This run uses the IHP SG13G2 PDK with a modified .lib file. The gates' delay, capacitance and power values were changed, so the results differ from those of the original IHP SG13G2. The other PDK files (.lef, .gds, wire RC) are unchanged.

==> config.mk <==
export PLATFORM = ihp-sg13g2
export DESIGN_NAME = out_bcd
export DESIGN_NICKNAME = d
export VERILOG_FILES = /design/src/rtl/out_bcd.sv
export SDC_FILE = /design/constraint.sdc
export NUM_CORES = 1
export LEC_CHECK = 0
export ABC_AREA = 1
export ABC_CLOCK_PERIOD_IN_PS = 5900
export BUFFER_PORTS_ARGS = -buffer_cell sg13g2_buf_4
export CAP_MARGIN = 20
export CORE_UTILIZATION = 55
export CTS_BUF_LIST = sg13g2_buf_2 sg13g2_buf_4 sg13g2_buf_8
export DETAILED_ROUTE_END_ITERATION = 8
export LIB_FILES = /design/modified/sg13g2_stdcell_typ_1p20V_25C.lib
export PLACE_DENSITY = 0.78
export SETUP_SLACK_MARGIN = 0.4
export SLEW_MARGIN = 15
export SYNTH_ARGS = -nofsm -noshare
export SYNTH_HDL_FRONTEND = slang
export SYNTH_SLANG_ARGS = --single-unit
==> constraint.sdc <==
create_clock -name CLK -period 5.9 [get_ports CLK]
set_clock_uncertainty 0.2 [all_clocks]
set_input_delay 0.59 -clock CLK [delete_from_list [all_inputs] [get_ports CLK]]
set_output_delay 0.59 -clock CLK [all_outputs]
set_load 0.1 [all_outputs]
==> src/rtl/out_bcd.sv <==
// Output-register stage feeding the 7-segment driver: latches a bus word and
// converts it serially (double dabble) into packed BCD digits plus a sign flag.
module out_bcd #(
  parameter int WIDTH  = 16,
  parameter int DIGITS = 5
) (
  input  logic                  CLK,
  input  logic                  RST,
  input  logic                  LD,
  input  logic [WIDTH-1:0]      BUS,
  input  logic                  SIGNED,
  output logic [WIDTH-1:0]      VALUE,
  output logic [4*DIGITS-1:0]   BCD,
  output logic                  NEG,
  output logic                  BUSY,
  output logic                  VALID
);

  localparam int BW  = 4 * DIGITS;
  localparam int SRW = BW + WIDTH;
  localparam int CW  = $clog2(WIDTH + 1);

  typedef enum logic {IDLE, CONVERT} state_e;

  state_e           state_q, state_d;
  logic [WIDTH-1:0] value_q, value_d;
  logic [BW-1:0]    bcd_q, bcd_d;
  logic             neg_q, neg_d;
  logic             valid_q, valid_d;
  logic [SRW-1:0]   sr_q, sr_d;
  logic [CW-1:0]    cnt_q, cnt_d;
  logic             sign_q, sign_d;
  logic             pend_q, pend_d;
  logic [WIDTH-1:0] pend_bus_q, pend_bus_d;
  logic             pend_sgn_q, pend_sgn_d;

  logic [SRW-1:0]   adj;
  logic [SRW-1:0]   shifted;
  logic             start;
  logic [WIDTH-1:0] st_bus;
  logic             st_sgn;
  logic             st_neg;
  logic [WIDTH-1:0] st_mag;

  // NOTE: every signal written in an always_comb gets a default first, so no
  // path through the branches can leave it unassigned and infer a latch.
  always_comb begin
    adj = sr_q;
    for (int i = 0; i < DIGITS; i++) begin
      if (adj[WIDTH+4*i +: 4] >= 4'd5) adj[WIDTH+4*i +: 4] = adj[WIDTH+4*i +: 4] + 4'd3;
    end
    shifted = adj << 1;
  end

  always_comb begin
    state_d    = state_q;
    value_d    = value_q;
    bcd_d      = bcd_q;
    neg_d      = neg_q;
    valid_d    = 1'b0;
    sr_d       = sr_q;
    cnt_d      = cnt_q;
    sign_d     = sign_q;
    pend_d     = pend_q;
    pend_bus_d = pend_bus_q;
    pend_sgn_d = pend_sgn_q;
    start      = 1'b0;
    st_bus     = BUS;
    st_sgn     = SIGNED;

    if (LD) value_d = BUS;

    case (state_q)
      IDLE: begin
        // Fresh LD data beats a pending load; either way the slot is consumed.
        if (LD) begin
          start  = 1'b1;
          pend_d = 1'b0;
        end else if (pend_q) begin
          start  = 1'b1;
          st_bus = pend_bus_q;
          st_sgn = pend_sgn_q;
          pend_d = 1'b0;
        end
      end
      CONVERT: begin
        if (LD) begin
          pend_d     = 1'b1;
          pend_bus_d = BUS;
          pend_sgn_d = SIGNED;
        end
        sr_d  = shifted;
        cnt_d = cnt_q - CW'(1);
        if (cnt_q == CW'(1)) begin
          bcd_d   = shifted[SRW-1 -: BW];
          neg_d   = sign_q;
          valid_d = 1'b1;
          state_d = IDLE;
        end
      end
      default: state_d = IDLE;
    endcase

    st_neg = st_sgn & st_bus[WIDTH-1];
    st_mag = st_neg ? (~st_bus) + WIDTH'(1) : st_bus;
    if (start) begin
      sr_d    = {{BW{1'b0}}, st_mag};
      cnt_d   = CW'(WIDTH);
      sign_d  = st_neg;
      state_d = CONVERT;
    end
  end

  // NOTE: sequential state uses non-blocking assignments only, so every flop
  // samples the pre-edge values regardless of statement order.
  // NOTE: the shift register and pending slot are reset too; an aborted
  // conversion must leave nothing behind that a later edge could pick up.
  always_ff @(posedge CLK or posedge RST) begin
    if (RST) begin
      state_q    <= IDLE;
      value_q    <= '0;
      bcd_q      <= '0;
      neg_q      <= 1'b0;
      valid_q    <= 1'b0;
      sr_q       <= '0;
      cnt_q      <= '0;
      sign_q     <= 1'b0;
      pend_q     <= 1'b0;
      pend_bus_q <= '0;
      pend_sgn_q <= 1'b0;
    end else begin
      state_q    <= state_d;
      value_q    <= value_d;
      bcd_q      <= bcd_d;
      neg_q      <= neg_d;
      valid_q    <= valid_d;
      sr_q       <= sr_d;
      cnt_q      <= cnt_d;
      sign_q     <= sign_d;
      pend_q     <= pend_d;
      pend_bus_q <= pend_bus_d;
      pend_sgn_q <= pend_sgn_d;
    end
  end

  assign VALUE = value_q;
  assign BCD   = bcd_q;
  assign NEG   = neg_q;
  assign BUSY  = (state_q == CONVERT);
  assign VALID = valid_q;

endmodule
==> ihp-sg13g2_excerpts/config.mk <==
# Some lines of ihp-sg13g2/config.mk
# A value set with ?= is a default, which the design's own settings replace.
export DONT_USE_CELLS += \
sg13g2_lgcp_1 \
sg13g2_sighold \
sg13g2_slgcp_1 \
sg13g2_dfrbp_2
export CORE_MARGIN ?= 17.5
export PLACE_DENSITY ?= 0.65
export MIN_ROUTING_LAYER    ?= Metal2
export MAX_ROUTING_LAYER    ?= Metal5
==> ihp-sg13g2_excerpts/tech.lef <==
# Some lines of ihp-sg13g2/lef/sg13g2_tech.lef
LAYER Metal2
  TYPE ROUTING ;
  DIRECTION VERTICAL ;
  PITCH 0.48 ;
  WIDTH 0.20 ;
END Metal2
LAYER Metal3
  TYPE ROUTING ;
  DIRECTION HORIZONTAL ;
  PITCH 0.42 ;
  WIDTH 0.20 ;
END Metal3
LAYER Metal4
  TYPE ROUTING ;
  DIRECTION VERTICAL ;
  PITCH 0.48 ;
  WIDTH 0.20 ;
END Metal4
LAYER Metal5
  TYPE ROUTING ;
  DIRECTION HORIZONTAL ;
  PITCH 0.42 ;
  WIDTH 0.20 ;
END Metal5
# Some lines of ihp-sg13g2/lef/sg13g2_stdcell.lef
SITE CoreSite
  CLASS CORE ;
  SIZE 0.48 BY 3.78 ;
END CoreSite
==> ihp-sg13g2_excerpts/setRC.tcl <==
# Some lines of ihp-sg13g2/setRC.tcl
# kohm/um and pF/um, for estimates until the routed wires are extracted.
set_layer_rc -layer Metal2 -resistance 2.53519E-03 -capacitance 1.69121E-04
set_layer_rc -layer Metal3 -resistance 1.54329E-03 -capacitance 1.82832E-04
set_layer_rc -layer Metal4 -resistance 6.31424E-04 -capacitance 1.66454E-04
set_layer_rc -layer Metal5 -resistance 6.84051E-04 -capacitance 8.57431E-05
set_wire_rc -signal -resistance 2.07259E-03 -capacitance 1.73072E-04
set_wire_rc -clock -resistance 2.48603E-03 -capacitance 1.44812E-04
==> ihp-sg13g2_excerpts/modified/cells.lib <==
/* modified .lib: these are not the original PDK's values */
/* An excerpt, not the whole library; the values are the modified ones that the flow read. It holds,
   for a selection of cell families, the type with the most instances after synthesis of run 1. Some
   cells of the worst setup path after layout of run 1 are included. Delay tables are given for some
   arcs of that path, cut to the rows and columns near its slews and loads. Further tables are
   examples, with their first few index points only. Everything else is left out. */
/* /design/modified/sg13g2_stdcell_typ_1p20V_25C.lib (modified) */
library (sg13g2_stdcell_typ_1p20V_25C) {
  delay_model : table_lookup;
  capacitive_load_unit (1,pf);
  leakage_power_unit : "1pW";
  time_unit : "1ns";
  voltage_unit : "1V";
  nom_voltage : 1.2;
  power_lut_template (POWER_7x7ds1) {
    variable_1 : input_transition_time;
    variable_2 : total_output_net_capacitance;
  }
  lu_table_template (TIMING_DELAY_7x7ds1) {
    variable_1 : input_net_transition;
    variable_2 : total_output_net_capacitance;
  }
  power_lut_template (passive_POWER_7x1ds1) {
    variable_1 : input_transition_time;
  }
  cell (sg13g2_a21oi_1) {
    area : 9.072;
    cell_leakage_power : 59.528;
    pin (Y) {
      direction : "output";
      function : "!((A1*A2)+B1)";
      timing () {
        related_pin : "A2";
        timing_sense : negative_unate;
        timing_type : combinational;
        cell_rise (TIMING_DELAY_7x7ds1) {
          index_1 ("0.0186, 0.0966");
          index_2 ("0.001, 0.0234, 0.039");
          values ( \
            "0.0703302, 0.238657, 0.354301", \
            "0.106399, 0.281135, 0.39696" \
          );
        }
      }
      internal_power () {
        related_pin : "B1";
        rise_power (POWER_7x7ds1) {
          index_1 ("0.0186, 0.0966");
          index_2 ("0.001, 0.0234");
          values ( \
            "0.00337331, 0.00404636", \
            "0.0032839, 0.00367202" \
          );
        }
      }
    }
    pin (A1) {
      direction : "input";
      capacitance : 0.00430991;
    }
    pin (A2) {
      direction : "input";
      capacitance : 0.00436077;
    }
    pin (B1) {
      direction : "input";
      capacitance : 0.00411595;
    }
  }
  cell (sg13g2_and3_1) {
    area : 12.7008;
    cell_leakage_power : 111.463;
    pin (X) {
      direction : "output";
      function : "(A*B*C)";
      timing () {
        related_pin : "A";
        timing_sense : positive_unate;
        timing_type : combinational;
        cell_rise (TIMING_DELAY_7x7ds1) {
          index_1 ("0.0186, 0.0966");
          index_2 ("0.001, 0.0234, 0.039");
          values ( \
            "0.146538, 0.269778, 0.341438", \
            "0.198371, 0.322443, 0.394572" \
          );
        }
      }
    }
    pin (A) {
      direction : "input";
      capacitance : 0.00294144;
    }
    pin (B) {
      direction : "input";
      capacitance : 0.00291672;
    }
    pin (C) {
      direction : "input";
      capacitance : 0.00292608;
    }
  }
  cell (sg13g2_buf_1) {
    area : 7.2576;
    cell_leakage_power : 48.5395;
    pin (X) {
      direction : "output";
      function : "A";
      timing () {
        related_pin : "A";
        timing_sense : positive_unate;
        timing_type : combinational;
        cell_rise (TIMING_DELAY_7x7ds1) {
          index_1 ("0.0186, 0.0966");
          index_2 ("0.001, 0.0234");
          values ( \
            "0.0854855, 0.198342", \
            "0.142716, 0.256672" \
          );
        }
      }
    }
    pin (A) {
      direction : "input";
      capacitance : 0.00296504;
    }
  }
  cell (sg13g2_dfrbpq_1) {
    area : 48.9888;
    cell_leakage_power : 270.573;
    pin (Q) {
      direction : "output";
      function : "IQ";
      timing () {
        related_pin : "CLK";
        timing_sense : non_unate;
        timing_type : rising_edge;
        cell_fall (TIMING_DELAY_7x7ds1) {
          index_1 ("0.0186, 0.0966");
          index_2 ("0.039, 0.0648");
          values ( \
            "0.314413, 0.388108", \
            "0.363268, 0.436924" \
          );
        }
      }
    }
    pin (CLK) {
      direction : "input";
      capacitance : 0.00282507;
      internal_power () {
        rise_power (passive_POWER_7x1ds1) {
          index_1 ("0.0186, 0.0966, 0.174");
          values ( \
            "0.0186691, 0.0180162, 0.0180609" \
          );
        }
      }
    }
    pin (D) {
      direction : "input";
      capacitance : 0.00144801;
    }
    pin (RESET_B) {
      direction : "input";
      capacitance : 0.00518839;
    }
    ff (IQ,IQN) {
      clear : "RESET_B'";
      clocked_on : "CLK";
      next_state : "D";
    }
  }
  cell (sg13g2_inv_1) {
    area : 5.4432;
    cell_leakage_power : 24.5712;
    pin (Y) {
      direction : "output";
      function : "!(A)";
    }
    pin (A) {
      direction : "input";
      capacitance : 0.00375636;
    }
  }
  cell (sg13g2_inv_2) {
    area : 7.2576;
    pin (Y) {
      direction : "output";
      function : "!(A)";
      timing () {
        related_pin : "A";
        timing_sense : negative_unate;
        timing_type : combinational;
        cell_rise (TIMING_DELAY_7x7ds1) {
          index_1 ("0.0966, 0.174, 0.3294, 0.6408");
          index_2 ("0.001, 0.0468");
          values ( \
            "0.0504952, 0.190074", \
            "0.0619898, 0.240157", \
            "0.0757114, 0.31813", \
            "0.0911448, 0.430587" \
          );
        }
      }
    }
    pin (A) {
      direction : "input";
      capacitance : 0.00743409;
    }
  }
  cell (sg13g2_mux2_1) {
    area : 18.144;
    cell_leakage_power : 137.95;
    pin (X) {
      direction : "output";
      function : "(!S*A0)+(S*A1)";
      timing () {
        related_pin : "A0";
        timing_sense : positive_unate;
        timing_type : combinational;
        cell_rise (TIMING_DELAY_7x7ds1) {
          index_1 ("0.0186, 0.0966");
          index_2 ("0.001, 0.0234, 0.039");
          values ( \
            "0.120532, 0.228273, 0.295996", \
            "0.174713, 0.282962, 0.350832" \
          );
        }
      }
    }
    pin (A0) {
      direction : "input";
      capacitance : 0.00316983;
    }
    pin (A1) {
      direction : "input";
      capacitance : 0.00328846;
    }
    pin (S) {
      direction : "input";
      capacitance : 0.00575735;
    }
  }
  cell (sg13g2_nand2_1) {
    area : 7.2576;
    cell_leakage_power : 33.3107;
    pin (Y) {
      direction : "output";
      function : "!(A*B)";
    }
    pin (A) {
      direction : "input";
      capacitance : 0.00395372;
    }
    pin (B) {
      direction : "input";
      capacitance : 0.00408002;
    }
  }
  cell (sg13g2_nand4_1) {
    area : 10.8864;
    pin (Y) {
      direction : "output";
      function : "!(A*B*C*D)";
      timing () {
        related_pin : "A";
        timing_sense : negative_unate;
        timing_type : combinational;
        cell_fall (TIMING_DELAY_7x7ds1) {
          index_1 ("0.3294, 0.6408, 1.263");
          index_2 ("0.001, 0.0234");
          values ( \
            "0.265095, 0.751046", \
            "0.345044, 0.948818", \
            "0.461492, 1.2381" \
          );
        }
      }
    }
    pin (A) {
      direction : "input";
      capacitance : 0.00393331;
    }
    pin (B) {
      direction : "input";
      capacitance : 0.00412417;
    }
    pin (C) {
      direction : "input";
      capacitance : 0.00414983;
    }
    pin (D) {
      direction : "input";
      capacitance : 0.0041091;
    }
  }
  cell (sg13g2_nor2_1) {
    area : 7.2576;
    cell_leakage_power : 42.291;
    pin (Y) {
      direction : "output";
      function : "!(A+B)";
      internal_power () {
        related_pin : "B";
        rise_power (POWER_7x7ds1) {
          index_1 ("0.0186, 0.0966, 0.174");
          index_2 ("0.001, 0.0234");
          values ( \
            "0.0023832, 0.00282896", \
            "0.0022942, 0.00255872", \
            "0.00245861, 0.00253512" \
          );
        }
      }
    }
    pin (A) {
      direction : "input";
      capacitance : 0.00407451;
    }
    pin (B) {
      direction : "input";
      capacitance : 0.00391154;
    }
  }
  cell (sg13g2_nor3_2) {
    area : 16.3296;
    pin (Y) {
      direction : "output";
      function : "!(A+B+C)";
      timing () {
        related_pin : "B";
        timing_sense : negative_unate;
        timing_type : combinational;
        cell_rise (TIMING_DELAY_7x7ds1) {
          index_1 ("0.0966, 0.174, 0.3294");
          index_2 ("0.001, 0.0468, 0.078");
          values ( \
            "0.163316, 0.546233, 0.798392", \
            "0.189963, 0.594155, 0.846796", \
            "0.222925, 0.685657, 0.944479" \
          );
        }
      }
    }
    pin (A) {
      direction : "input";
      capacitance : 0.00771798;
    }
    pin (B) {
      direction : "input";
      capacitance : 0.00770741;
    }
    pin (C) {
      direction : "input";
      capacitance : 0.00746628;
    }
  }
  cell (sg13g2_o21ai_1) {
    area : 9.072;
    cell_leakage_power : 73.4512;
    pin (Y) {
      direction : "output";
      function : "!((A1+A2)*B1)";
      timing () {
        related_pin : "A1";
        timing_sense : negative_unate;
        timing_type : combinational;
        cell_rise (TIMING_DELAY_7x7ds1) {
          index_1 ("0.0186, 0.0966, 0.174");
          index_2 ("0.001, 0.0234, 0.039");
          values ( \
            "0.123657, 0.41371, 0.61232", \
            "0.176394, 0.473659, 0.672793", \
            "0.210685, 0.524965, 0.724828" \
          );
        }
      }
    }
    pin (A1) {
      direction : "input";
      capacitance : 0.00367499;
    }
    pin (A2) {
      direction : "input";
      capacitance : 0.00364125;
    }
    pin (B1) {
      direction : "input";
      capacitance : 0.0034985;
    }
  }
  cell (sg13g2_xnor2_1) {
    area : 14.5152;
    cell_leakage_power : 126.599;
    pin (Y) {
      direction : "output";
      function : "!(A^B)";
      timing () {
        related_pin : "A";
        timing_sense : non_unate;
        timing_type : combinational;
        cell_rise (TIMING_DELAY_7x7ds1) {
          index_1 ("0.0186, 0.0966, 0.174");
          index_2 ("0.001, 0.0234");
          values ( \
            "0.0908415, 0.311313", \
            "0.136836, 0.365034", \
            "0.165409, 0.411433" \
          );
        }
      }
    }
    pin (A) {
      direction : "input";
      capacitance : 0.00832025;
    }
    pin (B) {
      direction : "input";
      capacitance : 0.0075307;
    }
  }
}
The following results are with the modified .lib, not the original.
### The excerpt's cells in the synthesized netlist of run 1

Cells by type
* inv_1: count 113, area of all instances 615.1 µm²
* nor2_1: count 104, area of all instances 754.8 µm²
* dfrbpq_1: count 99, area of all instances 4849.9 µm²
* a21oi_1: count 83, area of all instances 753.0 µm²
* buf_1: count 19, area of all instances 137.9 µm²
* xnor2_1: count 13, area of all instances 188.7 µm²
* mux2_1: count 10, area of all instances 181.4 µm²
* nand2_1: count 10, area of all instances 72.6 µm²
* o21ai_1: count 5, area of all instances 45.4 µm²
* nor3_2: count 4, area of all instances 65.3 µm²
* and3_1: count 3, area of all instances 38.1 µm²
* inv_2: count 2, area of all instances 14.5 µm²
* nand4_1: count 1, area of all instances 10.9 µm²
* types not in the excerpt (14): count 74, area of all instances 853.4 µm²
* total: count 540, area of all instances 8580.9 µm²

### Worst setup path after layout of run 1, arc by arc

Extracted parasitics: loads include the wires, and delays are computed at the effective capacitance, not at the whole load.

* path kind: flip-flop to flip-flop
* clock arrival at the launching flip-flop: 0.7002 ns

Arc by arc
* dfrbpq_1: pins CLK to Q, transitions rise to fall, input wire delay 0.0000 ns, input transition 0.0785 ns, fanout 7, output load 0.0485 pF, arc delay 0.3786 ns
* nor3_2: pins B to Y, transitions fall to rise, input wire delay 0.0011 ns, input transition 0.1976 ns, fanout 8, output load 0.0437 pF, arc delay 0.5798 ns
* nor2_1: pins B to Y, transitions rise to fall, input wire delay 0.0010 ns, input transition 0.5654 ns, fanout 1, output load 0.0093 pF, arc delay 0.2741 ns
* inv_2: pins A to Y, transitions fall to rise, input wire delay 0.0001 ns, input transition 0.2242 ns, fanout 1, output load 0.0085 pF, arc delay 0.0990 ns
* nand2_2: pins A to Y, transitions rise to fall, input wire delay 0.0000 ns, input transition 0.0825 ns, fanout 3, output load 0.0180 pF, arc delay 0.1832 ns
* nor3_2: pins B to Y, transitions fall to rise, input wire delay 0.0003 ns, input transition 0.1663 ns, fanout 4, output load 0.0211 pF, arc delay 0.3640 ns
* nand4_1: pins A to Y, transitions rise to fall, input wire delay 0.0002 ns, input transition 0.3341 ns, fanout 3, output load 0.0185 pF, arc delay 0.6473 ns
* nor3_2: pins C to Y, transitions fall to rise, input wire delay 0.0002 ns, input transition 0.5666 ns, fanout 2, output load 0.0109 pF, arc delay 0.3562 ns
* nand3_1: pins A to Y, transitions rise to fall, input wire delay 0.0002 ns, input transition 0.3128 ns, fanout 3, output load 0.0194 pF, arc delay 0.5565 ns
* nor3_2: pins C to Y, transitions fall to rise, input wire delay 0.0003 ns, input transition 0.4732 ns, fanout 3, output load 0.0210 pF, arc delay 0.4534 ns
* nor2_2: pins B to Y, transitions rise to fall, input wire delay 0.0001 ns, input transition 0.4029 ns, fanout 2, output load 0.0134 pF, arc delay 0.2173 ns
* nor2_2: pins B to Y, transitions fall to rise, input wire delay 0.0001 ns, input transition 0.1669 ns, fanout 1, output load 0.0059 pF, arc delay 0.1511 ns
* inv_1: pins A to Y, transitions rise to fall, input wire delay 0.0000 ns, input transition 0.1206 ns, fanout 1, output load 0.0049 pF, arc delay 0.0866 ns
* a21oi_1: pins A2 to Y, transitions fall to rise, input wire delay 0.0000 ns, input transition 0.0579 ns, fanout 1, output load 0.0046 pF, arc delay 0.1164 ns
* inv_1: pins A to Y, transitions rise to fall, input wire delay 0.0000 ns, input transition 0.0920 ns, fanout 1, output load 0.0016 pF, arc delay 0.0609 ns

* arrival: 5.2282 ns
* required time: 6.2623 ns
* setup slack: 1.0341 ns

The following results are with the modified .lib, not the original.
==> results of run 1 <==
-- placed cells by master (no fill, tap or decap), types with 13 or more instances in the layout --
master / synthesis / final
inv_1: 113 / 113
nor2_1: 104 / 104
dfrbpq_1: 99 / 99
a21oi_1: 83 / 83
buf_4: 0 / 59
buf_1: 19 / 47
a22oi_1: 31 / 31
buf_8: 2 / 16
buf_2: 1 / 14
xnor2_1: 13 / 13
-- where the power goes --
part           total (µW)  switching, µW  internal, µW
Clock                 442            177           265
Sequential           1890           69.7          1820
Combinational         670            451           219
-- metrics by stage --
step / utilization, % / instance area, µm² / worst slack, ns
after global routing: 67.6 / 10200 / 0.509
final: 67.6 / 10200 / 1.03
after detailed placement: 63.7 / 9580 / 0.839
after CTS: 67.3 / 10100 / 1.09
after floorplan: - / 8580 / 1.42
after global placement: 63.7 / 9580 / 1.11
-- synthesized netlist by cell type (all sizes together) --
cell type	instances	share of area, %
a21oi	84	8.9
a221oi	10	1.7
a22oi	31	3.9
and2	3	0.32
and3	3	0.44
and4	1	0.17
buf	22	2.3
dfrbpq	99	57
inv	115	7.3
mux2	10	2.1
nand2	13	1.2
nand2b	1	0.11
nand3	4	0.42
nand4	1	0.13
nor2	107	9.2
nor2b	4	0.42
nor3	10	1.4
o21ai	5	0.53
xnor2	13	2.2
xor2	4	0.68
-- per-layer routing --
metal   routed length (µm)  GRT usage, %
Metal4                 358        0.0533
Metal2                7100          19.2
Metal5                   0             0
Metal3                6130          11.6
-- layout make-up --
cell class / count / area share (%)
Clock buffer: 30 / 5.01
Multi-Input combinational cell: 304 / 28.6
Timing Repair Buffer: 111 / 12.5
Sequential cell: 99 / 47.7
Inverter: 115 / 6.19
-- state kept, by name (all words and copies together), names as in the netlist --
register	cells
sr_q	36
BCD	20
VALUE	16
pend_bus_q	16
cnt_q	5
BUSY	1
NEG	1
VALID	1
pend_q	1
pend_sgn_q	1
sign_q	1
-- kinds of logic (layout without fill, tap and decap cells) --
kind of cell    after synthesis  after routing  synth area share, %
compound gates              130            130                 15.1
xor+xnor                     17             17                 2.88
buf+inv                     137            256                 9.60
flops                        99             99                 56.5
mux                          10             10                 2.11
simple gates                147            147                 13.8
-- repair_timing --
item	in CTS	in global routing
endpoints found under the hold margin	2	4
resized for setup	0	0
hold buffers	2	3
-- critical path, cell delays in order (launching register included) --
cell and delay, ns:
dfrbpq_1 0.38, nor3_2 0.58, nor2_1 0.27, inv_2 0.10, nand2_2 0.18, nor3_2 0.36
nand4_1 0.65, nor3_2 0.36, nand3_1 0.56, nor3_2 0.45, nor2_2 0.22, nor2_2 0.15
inv_1 0.09, a21oi_1 0.12, inv_1 0.06
-- how the worst max path moves through the flow --
stage | to | slack (ns) | cells past startpoint
2_1_floorplan | sr_q[13]$_DFFE_PP0P_ | 1.42 | 14
3_3_place_gp | sr_q[13]$_DFFE_PP0P_ | 1.11 | 15
3_5_place_dp | sr_q[13]$_DFFE_PP0P_ | 0.84 | 15
4_1_cts | sr_q[13]$_DFFE_PP0P_ | 1.09 | 14
5_1_grt | sr_q[13]$_DFFE_PP0P_ | 0.51 | 14
6_report | sr_q[13]$_DFFE_PP0P_ | 1.03 | 14
==> results.cfg, run 1 <==
[setup_path]
path_class = flip-flop to flip-flop
cp-end-kind = flip-flop
r2r_cells = 14
critPathLaunch = BUSY$_DFF_PP0_
cp-start-kind = flip-flop
rr_startpoint = BUSY$_DFF_PP0_
critPathArrivalTime_ns = 5.23
cp_max_fo = 8
timing.rr.end = sr_q[13]$_DFFE_PP0P_
required_ns = 6.26
ff2ff_setup_slack_ns = 1.03

[routing]
drtIter0Drc = 175
ant_nets = 0
wl_per_cell_um = 20.6
drc = 0
drt_first_pass_iters = 4
vias_per_cell = 5.75
route.vias.total = 3791
totalWireLength_mm = 13.6

[placement]
port_buffers = 58
place_congestion = 0.505
dp_hpwl_mm = 10.7
dpl.cell_count = 624

[sta]
whs_ns = 0.0344
max_slew_margin_pct = 77.1
period_share_pct = 82.5
clock.fmax_mhz = 206
setup_tns_ns = 0
final-max-slew-violation-count = 0
worst_slew_pin_slew_ns = 0.574
fin_crit_ns = 4.87
fanout_violations = 1
rsz0062_at_grt = false
finalHoldViolations = 0
setup_viol = 0

[floorplan]
core_um2 = 15000
initial_core_util_pct = 57.1
die_area_um2 = 25600
rows = 32
die_h_um = 160
io-pin-count = 59
die_w_um = 160
tap_cells = 0

[worst_hold_path]
hold_class = input port to flip-flop
min_to = pend_bus_q[14]$_DFFE_PP0P_
holdCritStartpoint = BUS[14]
whs_path_depth = 3

[clocking]
clkTransAtPathRegs_ns = 0.08
cts_tree = built
root_buffer = buf_4
numCtsBuffers = 17
clock_sinks = 99
cts_buffer_depth = 2
htreeDepth = 4
clock_latency_ns = 0.70
cts_setup_buffers = 0

[global_routing]
grt_max_degree = 17
grt_pass1_wl_mm = 22.8
track_usage_pct = 7.47
antenna_found_initial = 0
grt_pass1_vias = 3854
gr-total-overflow = 0

[run]
drv_cap = 0

[layout]
stdcell_count = 659
diodes = 0
fill_cells = 678
drive_above_1_share_pct = 15.5
multi_input_area_um2 = 2910
seq_area_um2 = 4850
nNetsFinal = 668
synthToLayoutAreaGrowth_pct = 18.5

[power_and_ir_drop]
p_per_area_nw_per_um2 = 295
ir_worst_vdd_v = 0.00619
p_leak_uw = 0.205
p_total_uw = 3000

[yosys]
ys_warn_count = 1
avgSynthCellArea_um2 = 15.9
ys_ff_latch = 99
syn_inst = 540
netlist_area_um2 = 8580
yosysSeqAreaShare_pct = 56.5
synth.net_count = 560
ys_types = 27

[status]
status = complete, but fails checks
violations = fanout limit
No activity file was read; power rests on OpenSTA's default activity.
==> run 2: changes to the inputs <==
--- a/config.mk
+++ b/config.mk
@@ -6,7 +6,7 @@
 export NUM_CORES = 1
 export LEC_CHECK = 0
 export ABC_AREA = 1
-export ABC_CLOCK_PERIOD_IN_PS = 5900
+export ABC_CLOCK_PERIOD_IN_PS = 4850
 export BUFFER_PORTS_ARGS = -buffer_cell sg13g2_buf_4
 export CAP_MARGIN = 20
 export CORE_UTILIZATION = 55
==> constraint.sdc (replaced) <==
create_clock -name CLK -period 4.85 [get_ports CLK]
set_clock_uncertainty 0.2 [all_clocks]
set_input_delay 0.485 -clock CLK [delete_from_list [all_inputs] [get_ports CLK]]
set_output_delay 0.485 -clock CLK [all_outputs]
set_load 0.1 [all_outputs]
The following results are with the modified .lib, not the original.
==> run 2 against run 1 <==
Net effect: sequential cell count unchanged; the run still ends with fanout limit unresolved; utilization is 2.3 points higher; clock-buffer cell count did not move; cell count increased by 3.5%; sequential power is 22% higher; register-to-register slack got worse by 0.55 ns; worst hold slack better by 0.15 ns; largest cell class unchanged.
==> results.cfg, run 2 (synthesis results as in run 1) <==
[worst_hold_path]
hold_class = input port to asynchronous set/reset pin

[sta]
final-max-slew-violation-count = 0
period_share_pct = 90.9
finalHoldViolations = 0
fanout_violations = 1
whs_ns = 0.189
setup_tns_ns = 0
max_slew_margin_pct = 77.1
worst_slew_pin_slew_ns = 0.575
setup_viol = 0
fin_crit_ns = 4.41
rsz0062_at_grt = true
clock.fmax_mhz = 227
worst_slack_ns = 0.441

[clocking]
cts_tree = built
clkTransAtPathRegs_ns = 0.08
htreeDepth = 4
numCtsBuffers = 17
root_buffer = buf_4
clock_latency_ns = 0.71
cts_buffer_depth = 2
clock_sinks = 99

[setup_path]
cp-end-kind = flip-flop
cp_num_buf_inv = 5
cp_max_fo = 4
timing.rr.end = sr_q[13]$_DFFE_PP0P_
critPathArrivalTime_ns = 4.78
r2r_cells = 16
required_ns = 5.22
path_class = input port to flip-flop
ff2ff_setup_slack_ns = 0.48
cp_slowest_cell = dlygate4sd3_1
cp-start-kind = input port
cp_top_family = simple AND/OR/NAND/NOR gates
rr_startpoint = pend_q$_DFFE_PP0P_
path_cells = dlygate4sd3_1 > buf_4 > inv_1 > a21oi_1 > a21oi_1 > nand2_2 > nor3_2 > nand4_1 > nor3_2 > nand3_1 > nor3_2 > nor2_2 > nor2_2 > inv_1 > a21oi_1 > inv_1
cpPeakStageDelay_ns = 0.64

[global_routing]
grt_max_degree = 17
grt_pass1_wl_mm = 24.0
grt_pass1_vias = 3991
track_usage_pct = 7.93
gr-total-overflow = 0
antenna_found_initial = 0

[placement]
dpl.cell_count = 624
place_congestion = 0.509
dp_hpwl_mm = 10.8
post-place-ws_ns = -0.0577
port_buffers = 58

[layout]
synthToLayoutAreaGrowth_pct = 22.6
finish.utilization_pct = 69.9
largest_reg_flops = 36
drive_above_1_share_pct = 16.4
stdcell_count = 682
final_common_cell = inv_1
regMostFlops = sr_q
diodes = 0
nNetsFinal = 691
final_cell_mix = 113 x inv_1, 103 x nor2_1, 97 x dfrbpq_1

[floorplan]
io-pin-count = 59
rows = 32
core_um2 = 15000
die_h_um = 160
die_area_um2 = 25600
initial_core_util_pct = 57.1
die_w_um = 160
tap_cells = 0

[power_and_ir_drop]
p_per_area_nw_per_um2 = 348
ir_worst_vdd_v = 0.00544
p_leak_uw = 0.196

[routing]
vias_per_cell = 5.82
totalWireLength_mm = 14.6
wl_per_cell_um = 21.4
route.vias.total = 3972
drc = 0
drt_first_pass_iters = 4
ant_nets = 0
drtIter0Drc = 236

[status]
violations = fanout limit
status = complete, but fails checks

[run]
drv_cap = 0
[run 2: area by class of cell]
| type | instances | area [µm²] |
|---|---|---|
| clock buffer | 30 | 510 |
| inverter | 115 | 633 |
| timing repair buffer | 134 | 1580 |
| multi-input combinational | 304 | 2940 |
| fill | 659 | 4520 |
| sequential | 99 | 4850 |
[run 2: metal layers]
| metal | share of wire, % | wire (µm) | GRT usage, % |
|---|---|---|---|
| Metal5 | 0 | 0 | 0 |
| Metal3 | 43 | 6350 | 12.3 |
| Metal2 | 53 | 7740 | 20.0 |
| Metal4 | 3.6 | 520 | 0.355 |
[run 2: how the worst max path moves through the flow]
stage | start | slack [ns] | cells past startpoint | end
3_5_place_dp | LD | -0.06 | 15 | sr_q[13]$_DFFE_PP0P_
2_1_floorplan | BUSY$_DFF_PP0_ | 0.37 | 14 | sr_q[13]$_DFFE_PP0P_
6_report | BUS[0] | 0.44 | 16 | sr_q[13]$_DFFE_PP0P_
5_1_grt | pend_q$_DFFE_PP0P_ | 0.22 | 16 | sr_q[13]$_DFFE_PP0P_
4_1_cts | pend_q$_DFFE_PP0P_ | 0.45 | 15 | sr_q[13]$_DFFE_PP0P_
3_3_place_gp | LD | 0.18 | 15 | sr_q[13]$_DFFE_PP0P_
[run 2: what timing repair did]
item | 4_1_cts | 5_1_grt
resized for setup | 2 | 9
setup endpoints to repair | 4 | 6
hold buffers | 17 | 0
pin swaps | 3 | 10
hold endpoints to repair | 33 | 0
setup buffers | 3 | 8
[run 2: power by group]
group / switching (µW) / internal [µW] / total, µW
Sequential: 85.8 / 2210 / 2300
Combinational: 554 / 272 / 826
Clock: 218 / 322 / 540
[run 2: through the flow]
step,cell area (µm²),total power (µW)
floorplan,8580,2960
global placement,9600,3130
detailed placement,9600,3150
CTS,10400,3680
global route,10500,3780
finish,10500,3660
==> run 3: changes to the inputs <==
--- a/config.mk
+++ b/config.mk
@@ -7,7 +7,7 @@
 export LEC_CHECK = 0
 export ABC_AREA = 1
 export ABC_CLOCK_PERIOD_IN_PS = 4850
-export BUFFER_PORTS_ARGS = -buffer_cell sg13g2_buf_4
+export BUFFER_PORTS_ARGS = -buffer_cell sg13g2_buf_2
 export CAP_MARGIN = 20
 export CORE_UTILIZATION = 55
 export CTS_BUF_LIST = sg13g2_buf_2 sg13g2_buf_4 sg13g2_buf_8
The following results are with the modified .lib, not the original.
==> run 3 against run 2 <==
Net effect: the flow still finishes with violations (fanout limit); setup slack lost 0.072 ns; non-clock buffer count up 9; via count increased by 1.2%; maximum frequency fell by 1.6%; worst hold slack worse by 0.14 ns; sequential cell count unchanged; utilization shrank 1.7 points; register-to-register slack lost 0.11 ns.
==> results.cfg, run 3 (synthesis results as in run 1) <==
[setup_path]
path_cells = inv_4 > nor3_2 > buf_2 > a21oi_2 > nor3_2 > nand4_1 > nor3_2 > nand3_1 > nor3_2 > buf_1 > a21oi_1 > a21oi_1 > a21oi_1 > inv_1
worst_path_most_repeated_cell = nor3_2
cp-start-kind = flip-flop
path_class = flip-flop to flip-flop
critPathArrivalTime_ns = 4.84
cp_slowest_cell = nand4_1
cp_top_family = simple AND/OR/NAND/NOR gates
cp_max_fo = 7
cp-end-kind = flip-flop
cpPeakStageDelay_ns = 0.52
cp_num_buf_inv = 4
required_ns = 5.21

[routing]
totalWireLength_mm = 14.7
ant_nets = 0
vias_per_cell = 5.82
drt_first_pass_iters = 4
wl_per_cell_um = 21.3
route.vias.total = 4020
drc = 0
drtIter0Drc = 215

[global_routing]
antenna_found_initial = 0
gr-total-overflow = 0
track_usage_pct = 7.84
grt_max_degree = 17
grt_pass1_vias = 3977
grt_pass1_wl_mm = 23.8

[worst_hold_path]
hold_class = input port to flip-flop

[sta]
worst_slew_pin_slew_ns = 0.649
max_slew_margin_pct = 74.1
fanout_violations = 1
worst_slack_ns = 0.369
period_share_pct = 92.4
finalHoldViolations = 0
fin_crit_ns = 4.48
clock.fmax_mhz = 223
rsz0062_at_grt = true
final-max-slew-violation-count = 0
setup_viol = 0

[status]
violations = fanout limit
status = complete, but fails checks

[clocking]
clock_latency_ns = 0.71
cts_buffer_depth = 2
root_buffer = buf_4
cts_tree = built
numCtsBuffers = 17
clock_sinks = 99
htreeDepth = 4
clkTransAtPathRegs_ns = 0.08

[power_and_ir_drop]
ir_worst_vdd_v = 0.00786
p_per_area_nw_per_um2 = 352
p_leak_uw = 0.200
p_total_uw = 3610

[floorplan]
tap_cells = 0
core_um2 = 15000
rows = 32
io-pin-count = 59
initial_core_util_pct = 57.1
die_w_um = 160
die_area_um2 = 25600
die_h_um = 160

[layout]
diodes = 0
regMostFlops = sr_q
largest_reg_flops = 36
stdcell_count = 691
nNetsFinal = 700
drive_above_1_share_pct = 16.8
final_common_cell = inv_1
final_cell_mix = 112 x inv_1, 103 x nor2_1, 97 x dfrbpq_1
synthToLayoutAreaGrowth_pct = 19.5

[placement]
dpl.cell_count = 628
place_congestion = 0.508
post-place-ws_ns = -0.194
dp_hpwl_mm = 10.7
port_buffers = 58

[run]
drv_cap = 0
-- run 3: cell types whose count changed in the layout (fill, tap and decap cells not counted), sizes merged --
cell,delta
buf,+9
-- run 3: report_power, final --
group	total (µW)	switching (µW)	internal [µW]
Combinational	784	555	229
Sequential	2290	79.7	2210
Clock	539	217	322
-- run 3: worst paths after layout --
| path | from | endpoint | slack [ns] | cells after the start |
|---|---|---|---|---|
| setup / recovery | pend_q$_DFFE_PP0P_ | sr_q[14]$_DFFE_PP0P_ | 0.37 | 14 |
| hold / removal | LD | pend_q$_DFFE_PP0P_ | 0.04 | 3 |
| setup reg to reg | pend_q$_DFFE_PP0P_ | sr_q[14]$_DFFE_PP0P_ | 0.37 | 14 |
| hold reg to reg | cnt_q[2]$_DFFE_PP0P_ | cnt_q[2]$_DFFE_PP0P_ | 0.24 | 1 |
| max in group asynchronous | RST | pend_bus_q[7]$_DFFE_PP0P_ | 2.80 | 5 |
| min in group asynchronous | RST | sr_q[13]$_DFFE_PP0P_ | 0.18 | 2 |
-- run 3: what timing repair did --
action,in CTS,in global routing
hold buffers,17,0
pin swaps,4,11
hold endpoints to repair,33,0
setup buffers,5,11
resized for setup,1,15
endpoints found under the setup margin,4,6
-- run 3: per-stage QoR --
stage | util [%] | instance area, µm² | setup TNS, ns | hold WS, ns
3_3_place_gp | 61.8 | 9290 | 0 | 0.210
4_1_cts | 67.3 | 10100 | 0 | 0.00673
3_5_place_dp | 61.8 | 9290 | -0.380 | 0.213
6_report | 68.2 | 10300 | 0 | 0.0438
5_1_grt | 68.2 | 10300 | -0.0499 | 0.0390
2_1_floorplan | - | 8580 | 0 | 0.191
-- run 3: layout make-up --
class | instances | area, µm²
multi-input cells | 304 | 2950
fillers | 687 | 4780
repair buffers | 143 | 1300
clock buffers | 30 | 510
inverters | 115 | 635
flip-flops and latches | 99 | 4850
-- run 3: worst min-delay path, cell delays in order --
cell	delay [ns]
buf_2	0.16
inv_1	0.15
a21oi_1	0.11
-- run 3: layer usage --
layer	track usage (%)	wire length (µm)
Metal3	12.0	6320
Metal2	20.3	7730
Metal5	0	5
Metal4	0	624
